`src/rtl/rom_arb_pkg.sv`:
```
// Shared types and the address range check for the dual-bank ROM arbiter.
package rom_arb_pkg;

  typedef enum logic {
    PORT_IFU = 1'b0,
    PORT_DAT = 1'b1
  } port_e;

  typedef struct packed {
    port_e port;
    logic  odd;
    logic  wide;
    logic  err;
  } rsp_tag_t;

  // Offsets wrap at 16 bits, so addresses just below the base land far out of range.
  function automatic logic inRange(input logic [15:0] addr, input logic wide,
                                   input logic [15:0] base, input logic [16:0] size);
    logic [15:0] offset;
    logic [15:0] offsetNext;
    offset     = addr - base;
    offsetNext = offset + 16'd1;
    return ({1'b0, offset} < size) && (!wide || ({1'b0, offsetNext} < size));
  endfunction

endpackage

```
`src/rtl/rom_arb_steer.sv`:
```
// Byte-lane steering of the two ROM bank bytes into a little-endian response word.
module rom_arb_steer
  import rom_arb_pkg::*;
(
  input  rsp_tag_t    tag_i,
  input  logic [7:0]  evenByte_i,
  input  logic [7:0]  oddByte_i,
  output logic [15:0] data_o
);

  // An odd start address swaps the lanes; the high byte only exists for wide reads.
  always_comb begin
    data_o = 16'h0000;
    if (!tag_i.err) begin
      data_o[7:0] = tag_i.odd ? oddByte_i : evenByte_i;
      if (tag_i.wide) begin
        data_o[15:8] = tag_i.odd ? evenByte_i : oddByte_i;
      end
    end
  end

endmodule

```
`src/rtl/rom_arbiter.sv`:
```
// Arbitrates the ifu and data ports onto a dual-bank (even/odd byte) synchronous ROM.
// Define ROM_ARB_FAIR_EN for round-robin tie breaking; otherwise dat has fixed priority.
module rom_arbiter
  import rom_arb_pkg::*;
#(
  parameter int unsigned SIZE    = 2048,
  parameter logic [15:0] ROMBASE = 16'h4000
) (
  input  logic        clk,
  input  logic        reset,
  input  logic        ifu_req,
  input  logic [15:0] ifu_addr,
  input  logic        ifu_wide,
  output logic        ifu_gnt,
  output logic        ifu_rvalid,
  output logic [15:0] ifu_rdata,
  output logic        ifu_rerr,
  input  logic        dat_req,
  input  logic [15:0] dat_addr,
  input  logic        dat_wide,
  output logic        dat_gnt,
  output logic        dat_rvalid,
  output logic [15:0] dat_rdata,
  output logic        dat_rerr,
  output logic [14:0] rom_addr_even,
  output logic [14:0] rom_addr_odd,
  input  logic [7:0]  rom_data_even,
  input  logic [7:0]  rom_data_odd
);

  logic        ifuGnt;
  logic        datGnt;
  logic        anyGnt;
  port_e       selPort;
  logic [15:0] selAddr;
  logic [15:0] addrInc;
  logic        selWide;
  logic [14:0] evenAddr_d, evenAddr_q;
  logic [14:0] oddAddr_d, oddAddr_q;
  logic        valid_d, valid_q;
  rsp_tag_t    tag_d, tag_q;
  logic [15:0] steerData;

`ifdef ROM_ARB_FAIR_EN
  port_e lastGnt_d, lastGnt_q;
`endif

  // Grants are suppressed during reset so nothing is issued into a clearing pipeline.
  always_comb begin
    ifuGnt = 1'b0;
    datGnt = 1'b0;
    if (!reset) begin
      if (ifu_req && dat_req) begin
`ifdef ROM_ARB_FAIR_EN
        if (lastGnt_q == PORT_DAT) begin
          ifuGnt = 1'b1;
        end else begin
          datGnt = 1'b1;
        end
`else
        datGnt = 1'b1;
`endif
      end else if (ifu_req) begin
        ifuGnt = 1'b1;
      end else if (dat_req) begin
        datGnt = 1'b1;
      end
    end
  end

  // An odd address needs the even byte of the next word, hence the 16-bit increment.
  always_comb begin
    anyGnt    = ifuGnt || datGnt;
    selPort   = datGnt ? PORT_DAT : PORT_IFU;
    selAddr   = datGnt ? dat_addr : ifu_addr;
    selWide   = datGnt ? dat_wide : ifu_wide;
    addrInc   = selAddr + 16'd1;
    oddAddr_d = anyGnt ? selAddr[15:1] : oddAddr_q;
    evenAddr_d = evenAddr_q;
    if (anyGnt) begin
      evenAddr_d = selAddr[0] ? addrInc[15:1] : selAddr[15:1];
    end
    valid_d = anyGnt;
    tag_d   = '{port: selPort, odd: selAddr[0], wide: selWide,
                err: !inRange(selAddr, selWide, ROMBASE, 17'(SIZE))};
  end

`ifdef ROM_ARB_FAIR_EN
  assign lastGnt_d = anyGnt ? selPort : lastGnt_q;

  always_ff @(posedge clk or posedge reset) begin
    if (reset) begin
      lastGnt_q <= PORT_DAT;
    end else begin
      lastGnt_q <= lastGnt_d;
    end
  end
`endif

  always_ff @(posedge clk or posedge reset) begin
    if (reset) begin
      evenAddr_q <= 15'h0000;
      oddAddr_q  <= 15'h0000;
      valid_q    <= 1'b0;
      tag_q      <= '{port: PORT_IFU, odd: 1'b0, wide: 1'b0, err: 1'b0};
    end else begin
      evenAddr_q <= evenAddr_d;
      oddAddr_q  <= oddAddr_d;
      valid_q    <= valid_d;
      tag_q      <= tag_d;
    end
  end

  rom_arb_steer u_steer (
    .tag_i      (tag_q),
    .evenByte_i (rom_data_even),
    .oddByte_i  (rom_data_odd),
    .data_o     (steerData)
  );

  assign ifu_gnt       = ifuGnt;
  assign dat_gnt       = datGnt;
  assign rom_addr_even = evenAddr_d;
  assign rom_addr_odd  = oddAddr_d;

  assign ifu_rvalid = valid_q && (tag_q.port == PORT_IFU);
  assign dat_rvalid = valid_q && (tag_q.port == PORT_DAT);
  assign ifu_rdata  = ifu_rvalid ? steerData : 16'h0000;
  assign dat_rdata  = dat_rvalid ? steerData : 16'h0000;
  assign ifu_rerr   = ifu_rvalid && tag_q.err;
  assign dat_rerr   = dat_rvalid && tag_q.err;

endmodule

```
`config.mk`:
```
export PLATFORM = asap7
export DESIGN_NAME = rom_arbiter
export DESIGN_NICKNAME = d
export VERILOG_FILES = /design/src/rtl/rom_arb_pkg.sv /design/src/rtl/rom_arb_steer.sv /design/src/rtl/rom_arbiter.sv
export SDC_FILE = /design/constraint.sdc
export NUM_CORES = 1
export LEC_CHECK = 0
export CAP_MARGIN = 20
export CORE_ASPECT_RATIO = 1.2
export CORE_MARGIN = 1
export CORE_UTILIZATION = 47
export CORNER = BC
export DETAILED_ROUTE_END_ITERATION = 7
export DONT_BUFFER_PORTS = 1
export PLACE_DENSITY_LB_ADDON = 0.3
export SYNTH_ARGS = -nofsm -noshare
export SYNTH_HDL_FRONTEND = slang
export SYNTH_SLANG_ARGS = --single-unit
```
`constraint.sdc`:
```
# times in ps, capacitances in fF
create_clock -name clk -period 171 [get_ports clk]
set_input_delay 0 -clock clk [delete_from_list [all_inputs] [get_ports clk]]
set_output_delay 0 -clock clk [all_outputs]
set_load 10 [all_outputs]
```
== Word-level counts from Yosys, hierarchy flattened ==
Index checks and enable logic that the tools add are counted.

* Register bits after elaboration: 35
* Bits of input ports: 54
* Logic and storage cells: 42

* $add $sub $neg: 3
* $lt $le $gt $ge: 2
* Reduce and logical (&&, ||, !) cells: 10
* Multiplexer cells: 19
* Bitwise gates (word level): 1

{| class="wikitable"
|+ Operators with widths
! kind !! count
|-
| 2-to-1 mux 16 bit || 4
|-
| 2-to-1 mux 15 bit || 3
|-
| adder 16 x 1 -> 16 bit (second input constant) || 2
|-
| < comparator 16 x 12 -> 1 bit (second input constant) || 2
|-
| 2-to-1 mux 8 bit || 3
|-
| subtractor 16 x 15 -> 16 bit (second input constant) || 1
|-
| 2-to-1 mux 1 bit || 9
|-
| logical AND 1 bit || 6
|-
| zero test 1 bit || 2
|-
| logical OR 1 bit || 2
|-
| inverter 1 bit || 1
|}

== Depth between registers and ports, before layout ==
Gate-level depths: netlist of run 1.

* Word-level depth: 11
* Gate-level depth with buffers: 9
* Gate-level depth less buffers: 7

== By module ==
From an unflattened synthesis of run 1, not the netlist that was laid out.

* Cells, all modules: 311
* Area, all modules: 39.235 um^2

{| class="wikitable"
|+ By module, submodules not included
! module !! area each (um^2) !! times used !! cells each
|-
| rom_arbiter || 34.555 || 1 || 258
|-
| rom_arb_steer || 4.680 || 1 || 53
|}

== Least setup slack after synthesis of run 1 ==
No wires, ideal clock.

* Kind: input to register
* Start: input port reset
* End: register evenAddr_q[2]
* Arrival time: 206.9 ps
* Path slack: -55.9 ps
* Setup time: 20.1 ps
* Buffers on the path: 3
* Stages: 7
* Cells stage by stage: INVx2 -> BUFx3 -> BUFx3 -> OAI21x1 -> INVx2 -> BUFx2 -> AO21x1

* Cells in the longest elaborated chain, start to end: 5
* Elaborated cells on any way between the ends: 7
* Those cells by class: add/sub (1); mux (5); reduce/logical (1)

{| class="wikitable"
|+ RTL lines
! item !! line !! RTL
|-
| start, declared || rom_arbiter.sv:10 || <nowiki>input logic reset,</nowiki>
|-
| 2-to-1 mux 1 bit || rom_arbiter.sv:52 || <nowiki>if (!reset) begin</nowiki>
|-
| 2-to-1 mux 16 bit || rom_arbiter.sv:75 || <nowiki>selAddr = datGnt ? dat_addr : ifu_addr;</nowiki>
|-
| adder 16 x 1 -> 16 bit || rom_arbiter.sv:77 || <nowiki>addrInc = selAddr + 16'd1;</nowiki>
|-
| 2-to-1 mux 15 bit || rom_arbiter.sv:81 || <nowiki>evenAddr_d = selAddr[0] ? addrInc[15:1] : selAddr[15:1];</nowiki>
|-
| 2-to-1 mux 15 bit * || rom_arbiter.sv:80 || <nowiki>if (anyGnt) begin</nowiki>
|-
| net rom_addr_even[2] || rom_arbiter.sv:25 || <nowiki>output logic [14:0] rom_addr_even,</nowiki>
|-
| end signal, assigned || rom_arbiter.sv:107 || <nowiki>evenAddr_q <= evenAddr_d;</nowiki>
|-
| end, declared || rom_arbiter.sv:38 || <nowiki>logic [14:0] evenAddr_d, evenAddr_q;</nowiki>
|}

The timed path passes the listed nets; every way through them passes the cells marked *.

== Final worst setup path of run 1 ==
* Start: register tag_q[2] (netlist bit)
* End: output port dat_rdata[11]

* Cells in the longest elaborated chain, start to end: 4

{| class="wikitable"
|+ RTL lines
! item !! line !! RTL
|-
| start, declared || rom_arbiter.sv:41 || <nowiki>rsp_tag_t tag_d, tag_q;</nowiki>
|-
| start signal, assigned || rom_arbiter.sv:105 || <nowiki>tag_q <= '{port: PORT_IFU, odd: 1'b0, wide: 1'b0, err: 1'b0};</nowiki>
|-
| start signal, assigned || rom_arbiter.sv:110 || <nowiki>tag_q <= tag_d;</nowiki>
|-
| 2-to-1 mux 8 bit || rom_arb_steer.sv:17 || <nowiki>data_o[15:8] = tag_i.odd ? evenByte_i : oddByte_i;</nowiki>
|-
| 2-to-1 mux 8 bit || rom_arb_steer.sv:16 || <nowiki>if (tag_i.wide) begin</nowiki>
|-
| 2-to-1 mux 16 bit || rom_arb_steer.sv:14 || <nowiki>if (!tag_i.err) begin</nowiki>
|-
| 2-to-1 mux 16 bit || rom_arbiter.sv:129 || <nowiki>assign dat_rdata = dat_rvalid ? steerData : 16'h0000;</nowiki>
|-
| end, declared || rom_arbiter.sv:23 || <nowiki>output logic [15:0] dat_rdata,</nowiki>
|}

No other way between the ends.

==> reports/qor.yml, run 1 <==
status: "finished, violations left"
violations: "negative setup slack"
ys_ff_latch: 35
hold_path_depth: 4
worst-setup-path-type: "reg -> out"
seq_area_frac_synth_pct: 36.4
start_util_pct: 48.2
power_frac_comb_pct: 50.9
cts_buffers: 5
rows: 35
grt_max_degree: 37
start_kind: "flop"
switching_share_pct: 39.7
num_io_pins: 122
netlist.top_cell.by_area: "DFFASRHQNx1"
worstSetupStartpoint: "tag_q[2]"
peakVddDrop_uv: 6040
synth_cell_types: 30
reg2reg_to: "evenAddr_q[9]"
syn_inst: 285
share_seq_of_total_power_pct: 30.3
slew_viol_final: 0
rsz0062_at_grt: "true"
synth-async-reset-ratio_pct: 100
crit_arrival_ps: 176
ff2ff_path_depth: 3
critPathMaxFanout: 16
placed_area_um2: 50.2
synth_top_area_share_pct: 36.4
p_sw_mw: 0.427
synth_area_um2: 36.4
clk_pin_slew_ps: 25
synth_area_leaders: "DFFASRHQNx1 (36%), AND3x1 (13%), AO21x1 (9.4%)"
power.density_nw_per_um2: 19300
first_pass_iters: 4
fin_util_pct: 73.7
routed_wl_mm: 1.01
synth_most_common_cell: "AND3x1"
ctsHtreeMaxLevel: 2
grt_pass1_wl_mm: 1.52
cts_sinks: 35
p_clk_share_pct: 18.8
cts_tree: "done"
post-route-drc-count: 0
fin_nets: 503
portBuffers: 0
dieHeight_um: 11.6
gr-total-overflow: 0
drt-wirelength-per-cell_um: 1.94
tightest_slew_ps: 83.1
ys.warnings.count: 1
period_minus_slack_ps: 176
postSynthAreaPerCell_um2: 0.128
timing.final.ws_setup_ps: -5.29
area_growth_pct: 52.9
clock_latency_ps: 39
hpwl_um: 760
dr.first_iter.drc_count: 47
setup_viol: 33
hp-class: "in -> reg"
track_usage_pct: 10.2
whs_endpoint: "oddAddr_q[6]"
crit_path_end_kind: "primary output"
cts_root_buf: "BUFx2"
slew_headroom_pct: 74.0
wl_m2_um: 299
maxCapViolCount: 0
fin_area_um2: 55.7
gp_congestion: 0.593
drive_above_1_share_pct: 51.8
die_w_um: 10.0
ctsLongestPathBuffers: 2
p_int_mw: 0.647
r2r-start: "evenAddr_q[9]"
hold_violations: 0
rrSetupSlack_ps: 80
fin_hold_ws_ps: 2.62
ys.flop_type: "DFFASRHQNx1"
vias_per_cell: 6.55
power_mw: 1.07
synth_common_cells: "AND3x1 (54), AO21x1 (39), DFFASRHQNx1 (35)"
wl_m4_um: 161
vias: 3407
route.m3.wl_um: 499
die_area_um2: 117
grt_pass1_vias: 3140
critPathRequiredTime_ps: 171
leakagePower_nw: 36.3
fmax_ghz: 5.67
fin_crit_sh_pct: 103
n_antenna_cell: 0
hp-start: "reset"
fill_cells: 347
worst_clock_skew_ps: 0
antenna_left: 0
core_um2: 75.5
-- worst max-delay path by stage --
stage | endpoint | cells past startpoint
2_1_floorplan | evenAddr_q[14] | 9
3_3_place_gp | rom_addr_even[14] | 8
3_5_place_dp | rom_addr_even[14] | 9
4_1_cts | dat_rdata[4] | 5
5_1_grt | dat_rdata[11] | 5
6_report | dat_rdata[11] | 5
-- metal layers --
metal,global-route usage [%],share of wire (%)
M3,21.8,50
M2,19.6,30
M4,4.89,16
M6,0,0
M7,0,0
M5,3.40,4.8
-- flip-flops by register name (all words and copies together), names as in the netlist --
signal	count
oddAddr_q	15
tag_q	4
evenAddr_q	15
valid_q	1
-- power groups by stage --
| stage | clock [mW] | sequential [mW] | combinational (mW) |
|---|---|---|---|
| floorplan | 0 | 0.332 | 0.372 |
| global placement | 0 | 0.332 | 0.503 |
| detailed placement | 0 | 0.333 | 0.506 |
| CTS | 0.200 | 0.325 | 0.542 |
| global route | 0.211 | 0.327 | 0.561 |
| finish | 0.201 | 0.325 | 0.547 |
-- what timing repair did --
item,CTS,global route
gates cloned,0,0
setup buffers,2,2
gates resized for setup,7,13
endpoints found under the hold margin,64,1
pin swaps,0,7
hold buffers,49,1
setup endpoints to repair,33,41
-- cell families after synthesis --
| kind of cell | count (synthesis) | synth area share (%) |
|---|---|---|
| AO/OA/AOI/OAI | 79 | 21.7 |
| AND/OR/NAND/NOR | 125 | 30.4 |
| XOR/XNOR | 11 | 4.93 |
| buffers and inverters | 34 | 6.33 |
| other | 1 | 0.120 |
| flip-flops | 35 | 36.4 |
-- final cells by class --
class / count / area, um^2 / share of cell area, %
repair buffers: 143 / 15.8 / 28.3
multi-input cells: 215 / 21.4 / 38.4
well taps: 70 / 2.04 / 3.67
flip-flops and latches: 35 / 13.3 / 23.8
inverters: 14 / 0.889 / 1.60
tie cells: 35 / 1.53 / 2.75
clock buffers: 8 / 0.787 / 1.41
-- per-stage QoR --
step | setup TNS [ps] | cells | setup slack [ps]
6_report | -113 | 520 | -5.29
5_1_grt | -298 | 520 | -11.8
4_1_cts | -105 | 517 | -4.80
3_5_place_dp | 0 | 458 | 0.325
3_3_place_gp | 0 | 458 | 2.26
2_1_floorplan | -76.0 | 319 | -17.3
-- worst max-delay path: stages, from the launching register on --
cell and delay [ps]:
DFFASRHQNx1 48, BUFx6f 21, AND2x2 17, AO21x1 18
AND3x1 16, BUFx6f 17
-- cells in the final DEF, fill, tap and decap left out, drive strengths merged --
cell,synthesis,layout
AND4,6,6
OR5,1,1
AND3,55,55
XNOR2,4,4
XOR2,7,7
TIEHI,1,35
OR4,1,1
AND2,19,19
OA222,1,1
DFFASRHQN,35,35
AOI22,1,1
AOI21,5,5
OA211,4,4
OAI21,3,3
OA22,3,3
OR3,4,4
NAND2,20,20
BUF,20,151
OA21,20,20
NOR2,15,15
AO21,42,42
OR2,4,4
INV,14,14
No activity file was read; power rests on OpenSTA's default activity.
==> run 2, diff against run 1 <==
==> constraint.sdc (replaced) <==
# times in ps, capacitances in fF
create_clock -name clk -period 224 [get_ports clk]
set_input_delay 0 -clock clk [delete_from_list [all_inputs] [get_ports clk]]
set_output_delay 0 -clock clk [all_outputs]
set_load 10 [all_outputs]
==> run 2 against run 1 <==
  * Non-clock buffer count down 54
  * Register-to-register slack gained 47 ps
  * Cell area fell by 14%
  * Sequential power decreased by 24%
  * Die area is the same
  * Combinational power fell by 28%
  * Clock power down 27%
  * The run now ends clean
  * Global-route usage shrank 0.78 points
  * Critical path type is now in -> out
  * Largest cell class unchanged
  * First-iteration DRC count rose by 66%
  * Clock skew unchanged
  * Setup slack improved by 16 ps
==> reports/qor.yml, run 2 (synthesis gave the netlist of run 1 again) <==
power.density_nw_per_um2: 16500
start_kind: "input port"
cts_sinks: 35
maxCapViolCount: 0
ff2ff_path_depth: 3
start_util_pct: 48.2
rrSetupSlack_ps: 128
period_minus_slack_ps: 214
post-route-drc-count: 0
cts_root_buf: "BUFx2"
hpwl_um: 702
clock_latency_ps: 38
slew_headroom_pct: 73.2
antenna_left: 0
fin_nets: 449
critPathMaxFanout: 8
hp-class: "in -> reg"
multi_input_area_um2: 20.8
first_pass_iters: 4
area_growth_pct: 31.6
fmax_ghz: 4.68
fin_util_pct: 63.4
dieHeight_um: 11.6
cts_tree: "done"
cts_setup_buffers: 0
worst_clock_skew_ps: 0
slowest_delay_ps: 34
grt_pass1_wl_mm: 1.39
path_common_cell: "AND4x1"
crit_path_end_kind: "primary output"
num_io_pins: 122
leakagePower_nw: 26.8
crit_arrival_ps: 214
r2r-start: "oddAddr_q[2]"
ctsHtreeMaxLevel: 2
ctsLongestPathBuffers: 2
cp_top_family: "simple AND/OR/NAND/NOR gates"
vias: 3110
crit_chain: "BUFx2 > INVx2 > AND4x1 > OA222x2 > AND3x2 > AND4x1 > XOR2x1 > AO21x2 > BUFx6f"
tightest_slew_ps: 85.7
layout.area.seq_um2: 13.3
finalSetupTns_ps: 0
largestRegisters: "evenAddr_q (15), oddAddr_q (15), tag_q (4)"
status: "finished, final reports clean"
slew_viol_final: 0
power_mw: 0.790
reg2reg_to: "oddAddr_q[2]"
hp-start: "dat_addr[8]"
cts_buffers: 5
setup_viol: 0
fill_cells: 405
cp_slowest_cell: "OA222x2"
gr-total-overflow: 0
whs_endpoint: "oddAddr_q[7]"
grt_max_degree: 37
hold_path_depth: 3
n_antenna_cell: 0
final_cell_mix: "BUFx2 (57), AND3x1 (53), AO21x1 (39)"
peakVddDrop_uv: 3880
track_usage_pct: 9.41
rows: 35
rsz0062_at_grt: "false"
critPathRequiredTime_ps: 224
cp_num_buf_inv: 3
grt_pass1_vias: 2863
dr.first_iter.drc_count: 78
worst-setup-path-type: "in -> out"
hold_violations: 0
vias_per_cell: 6.67
drive_above_1_share_pct: 41.7
fin_crit_sh_pct: 95.3
gp_congestion: 0.587
routed_wl_um: 919
portBuffers: 0
die_area_um2: 117
clk_pin_slew_ps: 22
drt-wirelength-per-cell_um: 1.97
core_um2: 75.5
die_w_um: 10.0
final_common_cell: "BUFx2"
[run 2: changes by cell type in the layout (fill, tap and decap cells not counted), moves of 2 or more]
cell	change
BUFx8	-2
NOR2x2	-2
BUFx6f	-37
AND3x4	-2
AO21x1	+9
NOR2x1	+2
BUFx3	-16
AO21x2	-9
[run 2: final cells by class]
type	instances	share of cell area (%)
Inverter	14	1.37
Multi-Input combinational cell	215	43.4
Sequential cell	35	27.7
Tie cell	35	3.20
Tap cell	70	4.26
Timing Repair Buffer	89	18.5
Clock buffer	8	1.55
[run 2: worst register-to-register path: stages, from the launching register on]
cell,delay [ps]
DFFASRHQNx1,41
AND2x2,17
AOI21x1,12
BUFx2,16
[run 2: routing by layer]
| metal | GRT usage [%] | vias to the layer above | wire length (um) |
|---|---|---|---|
| M6 | 0 | 0 | 0 |
| M3 | 18.0 | 277 | 431 |
| M7 | 0 | - | 0 |
| M4 | 6.48 | 49 | 165 |
| M2 | 18.8 | 1616 | 278 |
| M5 | 3.33 | 0 | 43 |
| M1 | - | 1168 | - |
[run 2: power by group]
group	internal, mW	leakage [nW]	switching (mW)	total (mW)
combinational	0.168	22.1	0.228	0.396
clock	0.0713	0.533	0.0751	0.146
sequential	0.234	4.16	0.0143	0.248
total	0.473	26.8	0.318	0.790
[run 2: repair_timing]
action	in CTS	in global routing
setup endpoints to repair	0	2
hold buffers	48	2
resized for setup	0	1
endpoints found under the hold margin	65	2
[run 2: worst max-delay path by stage]
| stage | startpoint | end | cells past startpoint |
|---|---|---|---|
| 5_1_grt | reset | rom_addr_even[14] | 9 |
| 3_3_place_gp | reset | rom_addr_even[14] | 9 |
| 4_1_cts | reset | rom_addr_even[14] | 9 |
| 3_5_place_dp | reset | rom_addr_even[14] | 9 |
| 2_1_floorplan | reset | evenAddr_q[2] | 7 |
| 6_report | reset | rom_addr_even[14] | 9 |
[run 2: per-stage QoR]
step                      hold slack, ps  instance area [um^2]  worst slack (ps)  cells
after floorplan                     4.57                  37.9              2.01    319
after global placement              5.36                  43.5              29.6    408
after detailed placement            5.41                  43.5              27.1    408
after CTS                          0.715                  47.7              7.46    464
after global routing               0.457                  47.9              6.06    466
final                               1.38                  47.9              10.4    466
==> run 3, diff against run 2 <==
--- a/config.mk
+++ b/config.mk
@@ -13,6 +13,7 @@
 export DETAILED_ROUTE_END_ITERATION = 7
 export DONT_BUFFER_PORTS = 1
 export PLACE_DENSITY_LB_ADDON = 0.3
+export SETUP_SLACK_MARGIN = 10.0
 export SYNTH_ARGS = -nofsm -noshare
 export SYNTH_HDL_FRONTEND = slang
 export SYNTH_SLANG_ARGS = --single-unit
==> constraint.sdc (replaced) <==
# times in ps, capacitances in fF
create_clock -name clk -period 200 [get_ports clk]
set_input_delay 0 -clock clk [delete_from_list [all_inputs] [get_ports clk]]
set_output_delay 0 -clock clk [all_outputs]
set_load 10 [all_outputs]
==> run 3 against run 2 <==
  * Clock-buffer cell count fell by 1
  * First-iteration DRC count rose by 69%
  * Global-route usage rose by 1.3 points
  * Wire length rose by 14%
  * Die area did not move
  * Clock skew did not move
  * Setup slack improved by 3.5 ps
  * Sequential cell count did not move
  * Clock power rose by 21%
  * Critical path type unchanged
  * Critical endpoint unchanged
  * Largest cell class unchanged
  * Largest power group unchanged
==> reports/qor.yml, run 3 (synthesis gave the netlist of run 1 again) <==
share_seq_of_total_power_pct: 30.5
rsz0062_at_grt: "true"
r2r-start: "oddAddr_q[2]"
track_usage_pct: 10.7
ctsHtreeMaxLevel: 2
cts_root_buf: "BUFx2"
fmax_ghz: 5.38
clk_pin_slew_ps: 23
vias_per_cell: 6.69
post-route-drc-count: 0
num_io_pins: 122
hp-class: "in -> reg"
start_kind: "input port"
instances_no_fill: 505
grt_pass1_wl_mm: 1.60
gp_congestion: 0.590
finalSetupTns_ps: 0
period_minus_slack_ps: 186
portBuffers: 0
routed_wl_mm: 1.05
dr.first_iter.drc_count: 132
dp_cells: 442
status: "finished, final reports clean"
vias: 3380
rows: 35
critPathMaxFanout: 16
power_frac_comb_pct: 50.0
switching_share_pct: 39.9
p_int_mw: 0.547
timing.final.ws_setup_ps: 14.0
ctsLongestPathBuffers: 2
start_util_pct: 48.2
worst-setup-path-type: "in -> out"
antenna_left: 0
setup_viol: 0
crit_arrival_ps: 186
die_area_um2: 117
crit_path_end_kind: "primary output"
maxCapViolCount: 0
power_mw: 0.911
slew_headroom_pct: 75.9
power.density_nw_per_um2: 16900
core_um2: 75.5
fill_cells: 354
dieHeight_um: 11.6
cts_tree: "done"
hpwl_um: 725
slew_viol_final: 0
drive_above_1_share_pct: 49.4
leakagePower_nw: 34.5
grt_max_degree: 37
cts_buffers: 5
hp-start: "ifu_addr[0]"
grt_pass1_vias: 3274
p_sw_mw: 0.363
n_antenna_cell: 0
fin_crit_sh_pct: 93.0
final_common_cell: "BUFx6f"
first_pass_iters: 4
die_w_um: 10.0
worst_clock_skew_ps: 0
hold_violations: 0
tightest_slew_ps: 77.0
clock_latency_ps: 38
gr-total-overflow: 0
cts_sinks: 35
largestRegisters: "evenAddr_q (15), oddAddr_q (15), tag_q (4)"
peakVddDrop_uv: 4940
fin_nets: 489
p_clk_share_pct: 19.4
drt-wirelength-per-cell_um: 2.07
critPathRequiredTime_ps: 200
final_cell_mix: "BUFx6f (63), BUFx2 (59), AND3x1 (53)"
worstSetupStartpoint: "dat_req"
area_growth_pct: 47.6
place_ws_ps: 10.1
run 3: cell count changes in the layout (fill, tap and decap cells not counted), sizes merged:
cell	change
BUF	+39
run 3: layer usage:
metal / global-route usage, % / up-vias / wire length [um]
M1: - / 1245 / -
M2: 19.5 / 1729 / 299
M3: 23.0 / 340 / 529
M4: 5.00 / 66 / 162
M5: 4.62 / 0 / 57
M6: 0 / 0 / 0
M7: 0 / - / 0
run 3: power groups by stage:
stage,clock network [mW],registers [mW],logic (mW)
2_1_floorplan,0,0.284,0.315
3_3_place_gp,0,0.284,0.419
3_5_place_dp,0,0.284,0.421
4_1_cts,0.175,0.278,0.451
5_1_grt,0.183,0.280,0.468
6_report,0.177,0.278,0.456
run 3: what timing repair did:
| action | 4_1_cts | 5_1_grt |
|---|---|---|
| setup buffers | 0 | 2 |
| pin swaps | 0 | 1 |
| endpoints found under the setup margin | 15 | 29 |
| hold endpoints to repair | 60 | 2 |
| hold buffers | 51 | 3 |
| gates resized for setup | 2 | 5 |
run 3: layout make-up:
class | instances | area [um^2] | area share [%]
multi-input cells | 215 | 21.2 | 39.4
repair buffers | 129 | 14.2 | 26.4
flip-flops and latches | 35 | 13.3 | 24.7
well taps | 70 | 2.04 | 3.80
tie cells | 35 | 1.53 | 2.85
clock buffers | 7 | 0.773 | 1.44
inverters | 14 | 0.773 | 1.44
run 3: worst max-delay path, cell delays in order:
cell     delay (ps)
BUFx2            20
AND3x1           25
OA222x2          34
AND3x2           27
AND4x1           26
XOR2x1           16
AO21x2           19
BUFx6f           17
run 3: worst paths after layout:
kind / to / slack (ps) / cells after the start
setup / recovery: rom_addr_even[14] / 14 / 8
max in group asynchronous: oddAddr_q[8] / 163 / 4
min in group asynchronous: oddAddr_q[1] / 12 / 5
hold reg to reg: evenAddr_q[4] / 39 / 1
hold / removal: tag_q[2] / 3 / 4
setup reg to reg: oddAddr_q[2] / 104 / 3
run 3: stage by stage:
step,util (%),hold WS (ps),instance area [um^2]
2_1_floorplan,-,4.57,38.5
3_3_place_gp,64.4,5.95,48.6
3_5_place_dp,64.4,6.29,48.6
4_1_cts,70.4,0.177,53.2
5_1_grt,71.2,1.68,53.7
6_report,71.2,2.76,53.7
